===== src/rtl/tmds_pkg.sv =====
// Definitions shared by the TMDS transmit encoder and receive decoder so both
// ends agree on the word width, the control tokens and the alignment states.
package tmds_pkg;

    localparam int WORD_W = 10;

    localparam logic [WORD_W-1:0] CTRL_TOKEN_00 = 10'b1101010100;
    localparam logic [WORD_W-1:0] CTRL_TOKEN_01 = 10'b0010101011;
    localparam logic [WORD_W-1:0] CTRL_TOKEN_10 = 10'b0101010100;
    localparam logic [WORD_W-1:0] CTRL_TOKEN_11 = 10'b1010101011;

    typedef enum logic {
        SEARCH = 1'b0,
        LOCKED = 1'b1
    } align_state_t;

    function automatic logic is_ctrl_token(input logic [WORD_W-1:0] w);
        return (w == CTRL_TOKEN_00) || (w == CTRL_TOKEN_01) ||
               (w == CTRL_TOKEN_10) || (w == CTRL_TOKEN_11);
    endfunction

endpackage


===== src/rtl/tmds_channel_decoder_if.sv =====
// Word stream from the deserializer and the decoded results of one TMDS channel.
interface tmds_channel_decoder_if;
    import tmds_pkg::*;

    logic [WORD_W-1:0] raw_word;
    logic [7:0]        vd;
    logic [1:0]        cd;
    logic              vde;
    logic              locked;
    logic [3:0]        bit_offset;
    logic              decode_err;

    modport master (
        output raw_word,
        input  vd, cd, vde, locked, bit_offset, decode_err
    );

    modport slave (
        input  raw_word,
        output vd, cd, vde, locked, bit_offset, decode_err
    );

endinterface


===== src/rtl/tmds_word_decode.sv =====
// Purely combinational decode of one aligned TMDS word into video data or a
// control code, with flags for control tokens and reserved data forms.
module tmds_word_decode
    import tmds_pkg::*;
(
    input  logic [WORD_W-1:0] word,
    output logic [7:0]        vd,
    output logic [1:0]        cd,
    output logic              is_token,
    output logic              reserved
);

    logic [7:0] d;

    always_comb begin
        is_token = is_ctrl_token(word);
        cd = 2'b00;
        case (word)
            CTRL_TOKEN_01: cd = 2'b01;
            CTRL_TOKEN_10: cd = 2'b10;
            CTRL_TOKEN_11: cd = 2'b11;
            default:       cd = 2'b00;
        endcase
        d = word[9] ? ~word[7:0] : word[7:0];
        vd = '0;
        vd[0] = d[0];
        // bit 8 says whether the encoder chained with XOR (1) or XNOR (0)
        for (int i = 1; i < 8; i++) begin
            vd[i] = word[8] ? (d[i] ^ d[i-1]) : ~(d[i] ^ d[i-1]);
        end
        reserved = !is_token && (word[9:8] == 2'b11) &&
                   ((word[7:0] == 8'h00) || (word[7:0] == 8'hFF));
    end

endmodule


===== src/rtl/tmds_channel_decoder.sv =====
// One TMDS receive channel: finds word alignment from runs of control tokens,
// then decodes aligned words to video data or control codes.
module tmds_channel_decoder
    import tmds_pkg::*;
#(
    parameter int LOCK_TOKENS = 8,
    parameter int TIMEOUT     = 2048
)(
    input logic             clk_pixel,
    input logic             rst_n,
    tmds_channel_decoder_if.slave bus
);

    localparam int CNT_W   = $clog2(LOCK_TOKENS + 1);
    localparam int SINCE_W = $clog2(TIMEOUT + 1);
    localparam logic [CNT_W-1:0]   LOCK_CNT    = CNT_W'(LOCK_TOKENS);
    localparam logic [SINCE_W-1:0] TIMEOUT_CNT = SINCE_W'(TIMEOUT);
    localparam logic [SINCE_W-1:0] SINCE_MAX   = '1;

    logic [WORD_W-1:0]   r0, r1;
    logic [2*WORD_W-1:0] window;
    logic [WORD_W-1:0]   aligned;
    logic                match_any;
    logic [3:0]          match_off;

    align_state_t        state, state_nxt;
    logic [3:0]          offset, offset_nxt;
    logic [CNT_W-1:0]    cnt, cnt_nxt;
    logic [SINCE_W-1:0]  since, since_nxt;

    logic [7:0]          vd_q, vd_nxt;
    logic [1:0]          cd_q, cd_nxt;
    logic                vde_q, vde_nxt;
    logic                err_q, err_nxt;

    logic [7:0]          dec_vd;
    logic [1:0]          dec_cd;
    logic                dec_token;
    logic                dec_reserved;

    // Older word sits in the low half so the serial bit order runs upward.
    assign window = {r0, r1};

    always_comb begin
        aligned = window[WORD_W-1:0];
        for (int k = 1; k < WORD_W; k++) begin
            if (offset == 4'(k)) aligned = window[k +: WORD_W];
        end
    end

    // Scan downward so the lowest matching offset wins.
    always_comb begin
        match_any = 1'b0;
        match_off = 4'd0;
        for (int k = WORD_W - 1; k >= 0; k--) begin
            if (is_ctrl_token(window[k +: WORD_W])) begin
                match_any = 1'b1;
                match_off = 4'(k);
            end
        end
    end

    tmds_word_decode u_decode (
        .word     (aligned),
        .vd       (dec_vd),
        .cd       (dec_cd),
        .is_token (dec_token),
        .reserved (dec_reserved)
    );

    always_comb begin
        state_nxt  = state;
        offset_nxt = offset;
        cnt_nxt    = cnt;
        since_nxt  = since;
        vd_nxt     = vd_q;
        cd_nxt     = cd_q;
        vde_nxt    = 1'b0;
        err_nxt    = 1'b0;
        if (state == SEARCH) begin
            vd_nxt = '0;
            cd_nxt = '0;
            if (match_any) begin
                if (match_off == offset) begin
                    cnt_nxt = cnt + 1'b1;
                end else begin
                    offset_nxt = match_off;
                    cnt_nxt    = CNT_W'(1);
                end
            end
            if (cnt_nxt == LOCK_CNT) begin
                state_nxt = LOCKED;
                since_nxt = '0;
            end
        end else begin
            if (dec_token) begin
                cd_nxt    = dec_cd;
                since_nxt = '0;
            end else begin
                vde_nxt = 1'b1;
                vd_nxt  = dec_vd;
                err_nxt = dec_reserved;
                if (since != SINCE_MAX) since_nxt = since + 1'b1;
                // Still decode this word; blanking of outputs starts next cycle.
                if (since_nxt == TIMEOUT_CNT) begin
                    state_nxt = SEARCH;
                    cnt_nxt   = '0;
                end
            end
        end
    end

    always_ff @(posedge clk_pixel or negedge rst_n) begin
        if (!rst_n) begin
            r0     <= '0;
            r1     <= '0;
            state  <= SEARCH;
            offset <= '0;
            cnt    <= '0;
            since  <= '0;
            vd_q   <= '0;
            cd_q   <= '0;
            vde_q  <= 1'b0;
            err_q  <= 1'b0;
        end else begin
            r0     <= bus.raw_word;
            r1     <= r0;
            state  <= state_nxt;
            offset <= offset_nxt;
            cnt    <= cnt_nxt;
            since  <= since_nxt;
            vd_q   <= vd_nxt;
            cd_q   <= cd_nxt;
            vde_q  <= vde_nxt;
            err_q  <= err_nxt;
        end
    end

    assign bus.vd         = vd_q;
    assign bus.cd         = cd_q;
    assign bus.vde        = vde_q;
    assign bus.decode_err = err_q;
    assign bus.bit_offset = offset;
    assign bus.locked     = (state == LOCKED);

endmodule


===== src/flat_wrapper.sv =====
// flat-port wrapper written by rule: the top's interface ports become plain ports
module tmds_channel_decoder_flat import tmds_pkg::*;
#(
    parameter int LOCK_TOKENS = 8,
    parameter int TIMEOUT     = 2048
)
  (clk_pixel, rst_n, bus_raw_word, bus_vd, bus_cd, bus_vde, bus_locked, bus_bit_offset, bus_decode_err);
  tmds_channel_decoder_if bus_i ();
  input logic clk_pixel;
  input logic rst_n;
  input wire logic [$bits(bus_i.raw_word)-1:0] bus_raw_word;
  output wire logic [$bits(bus_i.vd)-1:0] bus_vd;
  output wire logic [$bits(bus_i.cd)-1:0] bus_cd;
  output wire logic [$bits(bus_i.vde)-1:0] bus_vde;
  output wire logic [$bits(bus_i.locked)-1:0] bus_locked;
  output wire logic [$bits(bus_i.bit_offset)-1:0] bus_bit_offset;
  output wire logic [$bits(bus_i.decode_err)-1:0] bus_decode_err;
  assign bus_i.raw_word = bus_raw_word;
  assign bus_vd = bus_i.vd;
  assign bus_cd = bus_i.cd;
  assign bus_vde = bus_i.vde;
  assign bus_locked = bus_i.locked;
  assign bus_bit_offset = bus_i.bit_offset;
  assign bus_decode_err = bus_i.decode_err;
  tmds_channel_decoder #(.LOCK_TOKENS(LOCK_TOKENS), .TIMEOUT(TIMEOUT)) u_core (.clk_pixel(clk_pixel), .rst_n(rst_n), .bus(bus_i));
endmodule

===== config.mk =====
export PLATFORM = asap7
export DESIGN_NAME = tmds_channel_decoder_flat
export DESIGN_NICKNAME = d
export VERILOG_FILES = /design/src/rtl/tmds_pkg.sv /design/src/rtl/tmds_channel_decoder_if.sv /design/src/rtl/tmds_word_decode.sv /design/src/rtl/tmds_channel_decoder.sv /design/src/flat_wrapper.sv
export SDC_FILE = /design/constraint.sdc
export NUM_CORES = 1
export LEC_CHECK = 0
export BUFFER_PORTS_ARGS = -buffer_cell BUFx2_ASAP7_75t_R
export CAP_MARGIN = 20
export CORE_MARGIN = 1
export CORE_UTILIZATION = 60
export CORNER = BC
export CTS_BUF_LIST = BUFx16f_ASAP7_75t_R
export CTS_CLUSTER_SIZE = 14
export DETAILED_ROUTE_END_ITERATION = 12
export PLACE_DENSITY = 0.84
export SETUP_SLACK_MARGIN = 2.0
export SLEW_MARGIN = 30
export SYNTH_ARGS = -nofsm -noshare
export SYNTH_HDL_FRONTEND = slang
export SYNTH_HIERARCHICAL = 1
export SYNTH_MINIMUM_KEEP_SIZE = 0
export SYNTH_SLANG_ARGS = --single-unit
export TNS_END_PERCENT = 20

===== constraint.sdc =====
# times in ps, capacitances in fF
create_clock -name clk_pixel -period 705 [get_ports clk_pixel]
set_input_delay 35.25 -clock clk_pixel [delete_from_list [all_inputs] [get_ports clk_pixel]]
set_output_delay 35.25 -clock clk_pixel [all_outputs]
set_load 10 [all_outputs]

==> impl_results.md, run 1 <==
* Result of the run: complete, no violations
* Area grow syn2layout at 7.74%
* Cell Chain, Critical Path: INVx1, AND4x1, AOI211x1, AO21x1, OA211x2, OR3x1, AO21x1, OR5x1, NOR2x1, AO21x2, OR2x2, INVx1, OA211x2, OR2x2, AO31x2
* Final TNS setup at 0 ps
* Vias per inst at 7.93
* Routed wire length at 1.40 mm
* Pleak at 41.3 nW
* RSZ-0062 raised after global routing: no
* Core area at 113 um2
* Reg clk slew, reported paths at 12 ps
* Cell Area, Placed at 72.5 um2
* MaxCap Viol Count at 0
* Sequential fraction of the synthesis area at 0.288
* Placement Setup Slack at 152 ps
* Hold Crit Depth at 1
* Cells on worst reg2reg path at 15
* Crit Path Class: register to register
* Routed WL per cell at 2.08 um
* Hold Crit Class: primary input to register
* Design Area, Final at 75.0 um2
* DR vias at 5356
* Final HPWL DP at 1.01 mm
* Pre-antenna DRT Iters at 4
* CTS tree: built
* Syn Area/Cell at 0.128 um2
* Synth area leaders: DFFASRHQNx1, AO21x1, AND4x1, AND2x2, OA211x2
* Layout Nets at 608
* Die Y at 12.8 um
* Initial core utilization at 0.616
* Slew at the pin closest to its max-slew limit at 192 ps
* Diode count at 0
* Pwr/cell area at 9210 mW/mm2
* Synth top area share at 0.288
* Crit path setup slack, layout at 141 ps
* Synth warn at 34
* Drt drc at 0
* Slew headroom at 0.400
* CTS H-tree lvls at 2
* Die X at 12.8 um
* Placed instance count at 658
* Largest net degree at the start of global routing at 54
* Final min period at 564 ps
* Clk root buf: BUFx16f
* CP arrival at 592 ps
* Ys async rst share at 1.00
* Gp weighted congestion at 0.548
* Insertion delay to the later sink of the worst-skew pair at 34 ps
* Core Util, Final at 0.663
* Io pins at 29
* Final ANT Viol Nets at 0
* Fillers at 603
* Pwr Total at 0.691 mW
* Crit path max fanout at 18
* Final setup violation count at 0
* Max Slew Vio Count at 0
* Sink Count at 53
* First-pass GRT wire length at 2.26 mm
* GRT Residual Overflow at 0
* Fin cells at 675
* Distinct cells, synth at 45
* TritonCTS Buffers at 5
* Iter 0 DRT Violations at 195
* Longest Clk Path Bufs at 2
* Min Hold Slack at 2.68 ps
* Synth Flop Type: DFFASRHQNx1
* GRT Overall Usage at 0.103
* Fin crit share at 0.800
* Synth area leader: DFFASRHQNx1
* Syn Std Cell Area at 69.6 um2
* Port Buffer Count at 28
* Max VDD drop at 7370 uV
* Die area at 163 um2
* Setup Buffers After CTS at 0
* Worst path required time at 733 ps
* Ratio of cells with drive above 1 in the final layout at 0.303
* Vias in the first global route at 4689
* Worst stage delay on the critical path at 89 ps
* CP Launch Type: register
* Layout Skew at 3.55 ps
* Seq cells post-synth at 53
* Fin. Hold Viols at 0
* Mapped Cells at 546
* Std cell rows at 39
* Slowest-stage cell, CP: DFFASRHQNx1
* Crit path capture type: register
* Fmax at 1.77 GHz
## report_power, final
part           switching [mW]  total, mW  internal [mW]
clock                  0.0464      0.114         0.0671
sequential             0.0283      0.125         0.0967
combinational           0.214      0.453          0.239
total                   0.288      0.691          0.403
## per-layer routing
| metal | vias up | wire (um) | global-route usage | share of wire |
|---|---|---|---|---|
| M7 | - | 0 | 0 | 0 |
| M6 | 0 | 0 | 0 | 0 |
| M5 | 0 | 24 | 0.0178 | 0.017 |
| M4 | 24 | 153 | 0.0219 | 0.11 |
| M3 | 402 | 721 | 0.219 | 0.51 |
| M2 | 2904 | 502 | 0.243 | 0.36 |
| M1 | 2026 | - | - | - |
## timing repair
item	CTS	global route
hold endpoints to repair	9	0
gates resized for setup	0	0
hold buffers	9	0
## critical path: cells and delay by family (launching register included)
family          cells  cell delay [ps]
simple gates        6              177
flops               1               89
buf+inv             2              109
compound gates      7              177
## cells in the final DEF (no fill, tap or decap), types with 18 or more instances in the layout
| cell type | synthesis | final |
|---|---|---|
| AO21x1 | 59 | 59 |
| OA211x2 | 26 | 26 |
| TIEHIx1 | 1 | 53 |
| DFFASRHQNx1 | 53 | 53 |
| AOI21x1 | 22 | 22 |
| AND4x1 | 34 | 34 |
| BUFx2 | 38 | 37 |
| NAND2x1 | 33 | 33 |
| INVx1 | 45 | 45 |
| AND2x2 | 36 | 36 |
| AND3x1 | 18 | 18 |
## registers in the layout, summed over array words and instances (netlist names)
| signal | cells |
|---|---|
| u_core/bus.locked | 1 |
| u_core/r1 | 10 |
| u_core/r0 | 10 |
| u_core/since | 12 |
| u_core/bus.vd | 8 |
| u_core/bus.cd | 2 |
| u_core/bus.decode_err | 1 |
| u_core/bus.vde | 1 |
| u_core/cnt | 4 |
| u_core/bus.bit_offset | 4 |
## worst paths after layout
check,start,endpoint,slack (ps)
setup / recovery,u_core/bus.bit_offset[0]$_DFFE_PN0P_,u_core/since[3]$_DFFE_PN0P_,141
hold / removal,bus_raw_word[5],u_core/r0[5]$_DFF_PN0_,3
setup reg to reg,u_core/bus.bit_offset[0]$_DFFE_PN0P_,u_core/since[3]$_DFFE_PN0P_,141
hold reg to reg,u_core/r0[9]$_DFF_PN0_,u_core/r1[9]$_DFF_PN0_,31
max in group asynchronous,rst_n,u_core/r1[0]$_DFF_PN0_,632
min in group asynchronous,rst_n,u_core/cnt[1]$_DFFE_PN0P_,31
## cell families after synthesis
group                     synth area share
and+or+nand+nor                      0.290
other                             0.000628
AOI/OAI and AO/OA                    0.300
buffers and inverters               0.0885
xor gates and xnor gates            0.0322
DFF                                  0.288
## Yosys cell counts (2+ instances only)
cell type and count:
AND2x2 36, AND3x1 18, AND3x2 3, AND4x1 34
AND5x1 5, AND5x2 2, AO211x2 2, AO21x1 59
AO221x1 2, AO31x2 4, AO32x1 6, AOI211x1 11
AOI21x1 22, AOI22x1 2, BUFx2 38, BUFx3 6
DFFASRHQNx1 53, INVx1 45, INVx2 6, NAND2x1 33
NAND3x1 4, NOR2x1 13, NOR3x1 4, OA211x2 26
OA21x2 14, OA31x2 6, OAI21x1 5, OAI22x1 10
OR2x2 16, OR3x1 15, OR4x1 14, OR5x1 7
XNOR2x2 9, XOR2x2 5
## layout make-up
class                           count  area [um2]  share of cell area
Clock buffer                        5        1.60              0.0214
Tap cell                           78        2.27              0.0303
Clock inverter                      3       0.248             0.00330
Multi-Input combinational cell    394        43.3               0.578
Sequential cell                    53        20.1               0.268
Inverter                           52        2.46              0.0328
Timing Repair Buffer               37        2.70              0.0359
Tie cell                           53        2.32              0.0309
(Power assumes the default switching activity.)
==> inputs of run 2 (changes only) <==
--- a/config.mk
+++ b/config.mk
@@ -8,12 +8,12 @@
 export BUFFER_PORTS_ARGS = -buffer_cell BUFx2_ASAP7_75t_R
 export CAP_MARGIN = 20
 export CORE_MARGIN = 1
-export CORE_UTILIZATION = 60
+export CORE_UTILIZATION = 56
 export CORNER = BC
 export CTS_BUF_LIST = BUFx16f_ASAP7_75t_R
 export CTS_CLUSTER_SIZE = 14
 export DETAILED_ROUTE_END_ITERATION = 12
-export PLACE_DENSITY = 0.84
+export PLACE_DENSITY = 0.83
 export SETUP_SLACK_MARGIN = 2.0
 export SLEW_MARGIN = 30
 export SYNTH_ARGS = -nofsm -noshare
==> constraint.sdc (replaced) <==
# times in ps, capacitances in fF
create_clock -name clk_pixel -period 480 [get_ports clk_pixel]
set_input_delay 24 -clock clk_pixel [delete_from_list [all_inputs] [get_ports clk_pixel]]
set_output_delay 24 -clock clk_pixel [all_outputs]
set_load 10 [all_outputs]
==> impl_results.md, run 2 (same netlist as run 1, synthesis figures left out) <==
* Result of the run: complete, no violations
* Psw at 0.430 mW
* Pre-antenna DRT Iters at 4
* Final min period at 465 ps
* GRT Overall Usage at 0.0996
* Crit Path Class: register to register
* GRT Residual Overflow at 0
* Design Area, Final at 76.9 um2
* Max reg flops at 12
* Insertion delay to the later sink of the worst-skew pair at 33 ps
* Gp weighted congestion at 0.572
* Fin cells at 698
* Fin crit share at 0.969
* Final TNS setup at 0 ps
* Net Sw Frac at 0.415
* Placed instance count at 676
* Pwr Total at 1.03 mW
* Die Y at 13.2 um
* Min Hold Slack at 1.43 ps
* Worst path required time at 499 ps
* Max VDD drop at 11300 uV
* Core area at 123 um2
* Commonest non-fill, non-tap cells in the layout: AO21x1, DFFASRHQNx1, TIEHIx1
* Die area at 173 um2
* Pint at 0.605 mW
* Slew headroom at 0.449
* Largest registers: u_core/since x12, u_core/r0 x10, u_core/r1 x10
* Placement Setup Slack at 5.38 ps
* Most common cell after layout, fill and taps aside: AO21x1
* Diode count at 0
* Hold Crit Class: primary input to register
* Crit path setup slack, layout at 14.7 ps
* Max Slew Vio Count at 0
* Routed WL per cell at 2.06 um
* MaxCap Viol Count at 0
* Ratio of cells with drive above 1 in the final layout at 0.333
* Area grow syn2layout at 10.4%
* Clock power share at 0.159
* Vias per inst at 7.84
* Cell Area, Placed at 73.9 um2
* Initial core utilization at 0.566
* Final ANT Viol Nets at 0
* Die X at 13.2 um
* Vias in the first global route at 4833
* RSZ-0062 raised after global routing: no
* Fin. Hold Viols at 0
* CP Launch Type: register
* Clk root buf: BUFx16f
* Logic gate share of total power at 0.675
* Cell Chain, Critical Path: INVx2, OR4x2, AO21x1, OA211x2, AOI211x1, AO21x1, OA211x2, OR2x2, AO21x1, NOR3x1, AND3x2, AO21x2, OR2x2, INVx1, BUFx3, OA21x2, OA31x2
* CTS H-tree lvls at 2
* Pwr/cell area at 13500 mW/mm2
* Drt drc at 0
* Power share of the sequential group at 0.166
* Core Util, Final at 0.624
* Sink Count at 53
* Crit path capture type: register
* Largest net degree at the start of global routing at 54
* DR vias at 5469
* Pleak at 42.9 nW
* Cell mode on critical path: AO21x1
* Iter 0 DRT Violations at 151
* Worst stage delay on the critical path at 63 ps
* Std cell rows at 41
* Reg with most FFs: u_core/since
* Crit path max fanout at 12
* CTS tree: built
* Routed wire length at 1.44 mm
* Io pins at 29
* Layout Skew at 2.45 ps
* Layout Nets at 627
* CP arrival at 484 ps
* Fmax at 2.15 GHz
* Port Buffer Count at 28
* Final HPWL DP at 1.06 mm
* Final setup violation count at 0
* Slowest-stage cell, CP: DFFASRHQNx1
* Slew at the pin closest to its max-slew limit at 176 ps
* Reg clk slew, reported paths at 10 ps
* Longest Clk Path Bufs at 2
* First-pass GRT wire length at 2.31 mm
* TritonCTS Buffers at 5
==> run 2: cell count changes in the layout (fill, tap and decap cells not counted) <==
| cell | previous run | this run |
|---|---|---|
| BUFx3 | 0 | 14 |
| BUFx2 | 37 | 41 |
| INVx2 | 7 | 11 |
| INVx1 | 45 | 42 |
| AND3x1 | 18 | 17 |
| AND3x2 | 3 | 4 |
| BUFx6f | 0 | 1 |
| INVx4 | 1 | 0 |
| OR4x1 | 14 | 13 |
| OR4x2 | 0 | 1 |
==> run 2: worst max-delay path, delay by kind of cell (launching register included) <==
kind | cells | cell delay [ps]
compound gates | 9 | 180
buf+inv | 3 | 76
flops | 1 | 63
simple gates | 5 | 126
==> run 2: path summary, 6_finish.rpt <==
| kind | from | to | slack [ps] | cells after the start |
|---|---|---|---|---|
| min | bus_raw_word[4] | u_core/r0[4]$_DFF_PN0_ | 1 | 2 |
| max | u_core/bus.bit_offset[3]$_DFFE_PN0P_ | u_core/since[9]$_DFFE_PN0P_ | 15 | 17 |
| min in group asynchronous | rst_n | u_core/bus.vd[3]$_DFFE_PN0P_ | 27 | 1 |
| max reg2reg | u_core/bus.bit_offset[3]$_DFFE_PN0P_ | u_core/since[9]$_DFFE_PN0P_ | 15 | 17 |
| max in group asynchronous | rst_n | u_core/bus.bit_offset[2]$_DFFE_PN0P_ | 422 | 1 |
| min reg2reg | u_core/r0[9]$_DFF_PN0_ | u_core/r1[9]$_DFF_PN0_ | 31 | 1 |
==> run 2: power groups by stage <==
stage / clock network [mW] / logic (mW) / registers, mW
floorplan: 0 / 0.653 / 0.158
global placement: 0 / 0.679 / 0.175
detailed placement: 0 / 0.687 / 0.175
CTS: 0.166 / 0.690 / 0.173
global route: 0.171 / 0.725 / 0.173
finish: 0.164 / 0.698 / 0.172
==> run 2: routing by layer <==
| layer | vias up | routed length (um) | global-route usage |
|---|---|---|---|
| M7 | - | 0 | 0 |
| M6 | 0 | 0 | 0 |
| M5 | 0 | 21 | 0.0186 |
| M4 | 28 | 149 | 0.0220 |
| M3 | 387 | 758 | 0.214 |
| M2 | 2990 | 505 | 0.229 |
| M1 | 2064 | - | - |
==> run 2: area by class of cell <==
| type | instances | area, um2 |
|---|---|---|
| Multi-Input combinational cell | 394 | 43.4 |
| Fill cell | 643 | 46.3 |
| Clock inverter | 3 | 0.219 |
| Tie cell | 53 | 2.32 |
| Timing Repair Buffer | 56 | 4.36 |
| Tap cell | 82 | 2.39 |
| Clock buffer | 5 | 1.60 |
| Sequential cell | 53 | 20.1 |
| Inverter | 52 | 2.51 |
==> run 2: what timing repair did <==
action	4_1_cts	5_1_grt
setup buffers	0	1
hold buffers	11	2
gates resized for setup	0	5
endpoints found under the setup margin	0	10
hold endpoints to repair	10	2
==> inputs of run 3 (changes only) <==
==> constraint.sdc (replaced) <==
# times in ps, capacitances in fF
create_clock -name clk_pixel -period 480 [get_ports clk_pixel]
set_input_delay 0 -clock clk_pixel [delete_from_list [all_inputs] [get_ports clk_pixel]]
set_output_delay 0 -clock clk_pixel [all_outputs]
set_load 10 [all_outputs]
==> impl_results.md, run 3 (same netlist as run 1, synthesis figures left out) <==
* Reg with most FFs: u_core/since
* DR vias at 5542
* Fillers at 639
* Diode count at 0
* TritonCTS Buffers at 5
* Cell mode on critical path: AO21x1
* MaxCap Viol Count at 0
* CP Launch Type: register
* Commonest non-fill, non-tap cells in the layout: BUFx2, AO21x1, DFFASRHQNx1, TIEHIx1, INVx1
* Routed WL per cell at 2.02 um
* Routed wire length at 1.45 mm
* Pwr/cell area at 13200 mW/mm2
* Die Y at 13.2 um
* Fin crit share at 0.968
* Final HPWL DP at 1.06 mm
* Fin cells at 719
* Io pins at 29
* Worst stage delay on the critical path at 63 ps
* Hold Path Origin: bus_raw_word[6]
* R2R Path Start: u_core/bus.bit_offset[3]$_DFFE_PN0P_
* FF-to-FF setup slack at 15 ps
* Max VDD drop at 11400 uV
* Final min period at 465 ps
* Initial core utilization at 0.566
* Port Buffer Count at 28
* CP arrival at 483 ps
* GRT Residual Overflow at 0
* Fin. Hold Viols at 0
* Slowest-stage cell, CP: DFFASRHQNx1
* Final ANT Viol Nets at 0
* Largest net degree at the start of global routing at 54
* Crit path from: u_core/bus.bit_offset[3]$_DFFE_PN0P_
* Insertion delay to the later sink of the worst-skew pair at 33 ps
* Vias per inst at 7.71
* CTS H-tree lvls at 2
* Crit Path Class: register to register
* Die X at 13.2 um
* Drt drc at 0
* Crit path max fanout at 12
* Crit path capture type: register
* Final TNS setup at 0 ps
* GRT Overall Usage at 0.101
* Longest Clk Path Bufs at 2
* Max Slew Vio Count at 0
* Pre-antenna DRT Iters at 4
* Clk root buf: BUFx16f
* Worst path required time at 499 ps
* Most common cell after layout, fill and taps aside: BUFx2
* RSZ-0062 raised after global routing: no
* Final setup violation count at 0
* Layout Skew at 2.53 ps
* Hold Crit Depth at 4
* Die area at 173 um2
* Layout Nets at 648
* Area grow syn2layout at 12.6%
* Top delay family on crit path: compound AO/OA/AOI/OAI gates
* Fmax at 2.15 GHz
* First-pass GRT wire length at 2.35 mm
* Iter 0 DRT Violations at 153
* Sink Count at 53
* Hold Crit Class: primary input to register
* Vias in the first global route at 4944
* Max reg flops at 12
* Largest registers: u_core/since x12, u_core/r0 x10, u_core/r1 x10
* Stages on worst setup path at 17
* Gp weighted congestion at 0.572
* Core area at 123 um2
* Slew headroom at 0.445
* Placed instance count at 676
* Crit path buffers/inverters at 3
* Pleak at 43.8 nW
* CTS tree: built
* Cells on worst reg2reg path at 17
* Ratio of cells with drive above 1 in the final layout at 0.355
* Cell Chain, Critical Path: INVx2, OR4x2, AO21x1, OA211x2, AOI211x1, AO21x1, OA211x2, OR2x2, AO21x1, NOR3x1, AND3x2, AO21x2, OR2x2, INVx1, BUFx3, OA21x2, OA31x2
* Std cell rows at 41
* Pwr Total at 1.04 mW
* Slew at the pin closest to its max-slew limit at 178 ps
* Result of the run: complete, no violations
* Reg clk slew, reported paths at 10 ps
[run 3: changes by cell type in the layout (fill, tap and decap cells not counted)]
cell   delta
BUFx2    +21
[run 3: layout make-up]
| type | count | area, um2 | area share |
|---|---|---|---|
| multi-input cells | 394 | 43.4 | 0.553 |
| flip-flops and latches | 53 | 20.1 | 0.256 |
| clock inverters | 3 | 0.219 | 0.00279 |
| tie cells | 53 | 2.32 | 0.0296 |
| inverters | 52 | 2.51 | 0.0320 |
| clock buffers | 5 | 1.60 | 0.0205 |
| repair buffers | 77 | 5.89 | 0.0751 |
| well taps | 82 | 2.39 | 0.0305 |
[run 3: worst min-delay path, cell delays in order]
cell	delay, ps
BUFx2	10
BUFx2	12
BUFx2	12
BUFx2	12
[run 3: worst paths after layout]
kind	to
worst max register to register	u_core/since[9]$_DFFE_PN0P_
worst min-delay path	u_core/r0[6]$_DFF_PN0_
worst min register to register	u_core/r1[9]$_DFF_PN0_
max in group asynchronous	u_core/r0[9]$_DFF_PN0_
min in group asynchronous	u_core/bus.vd[3]$_DFFE_PN0P_
worst max-delay path	u_core/since[9]$_DFFE_PN0P_
[run 3: routing by layer]
metal	track usage	vias up	wire, um
M1	-	2106	-
M2	0.230	3040	511
M3	0.220	366	772
M4	0.0213	30	146
M5	0.0191	0	23
M6	0	0	0
M7	0	-	0
[run 3: what timing repair did]
item / CTS / global route
setup endpoints to repair: 0 / 10
hold endpoints to repair: 10 / 0
setup buffers: 0 / 1
gates resized for setup: 0 / 5
hold buffers: 34 / 0
[run 3: through the flow]
step	area, um2	setup slack, ps	hold slack, ps	utilization
2_1_floorplan	71.9	17.6	-16.9	-
3_3_place_gp	73.9	9.68	1.04	0.600
3_5_place_dp	73.9	5.38	1.11	0.600
4_1_cts	78.2	3.36	0.0759	0.635
5_1_grt	78.4	3.52	0.465	0.637
6_report	78.4	15.3	1.60	0.637
[run 3: report_power, final]
| group | internal (mW) | switching [mW] | leakage [nW] |
|---|---|---|---|
| sequential | 0.142 | 0.0298 | 5.75 |
| clock | 0.0979 | 0.0667 | 1.78 |
| combinational | 0.367 | 0.334 | 36.3 |
| total | 0.607 | 0.431 | 43.8 |
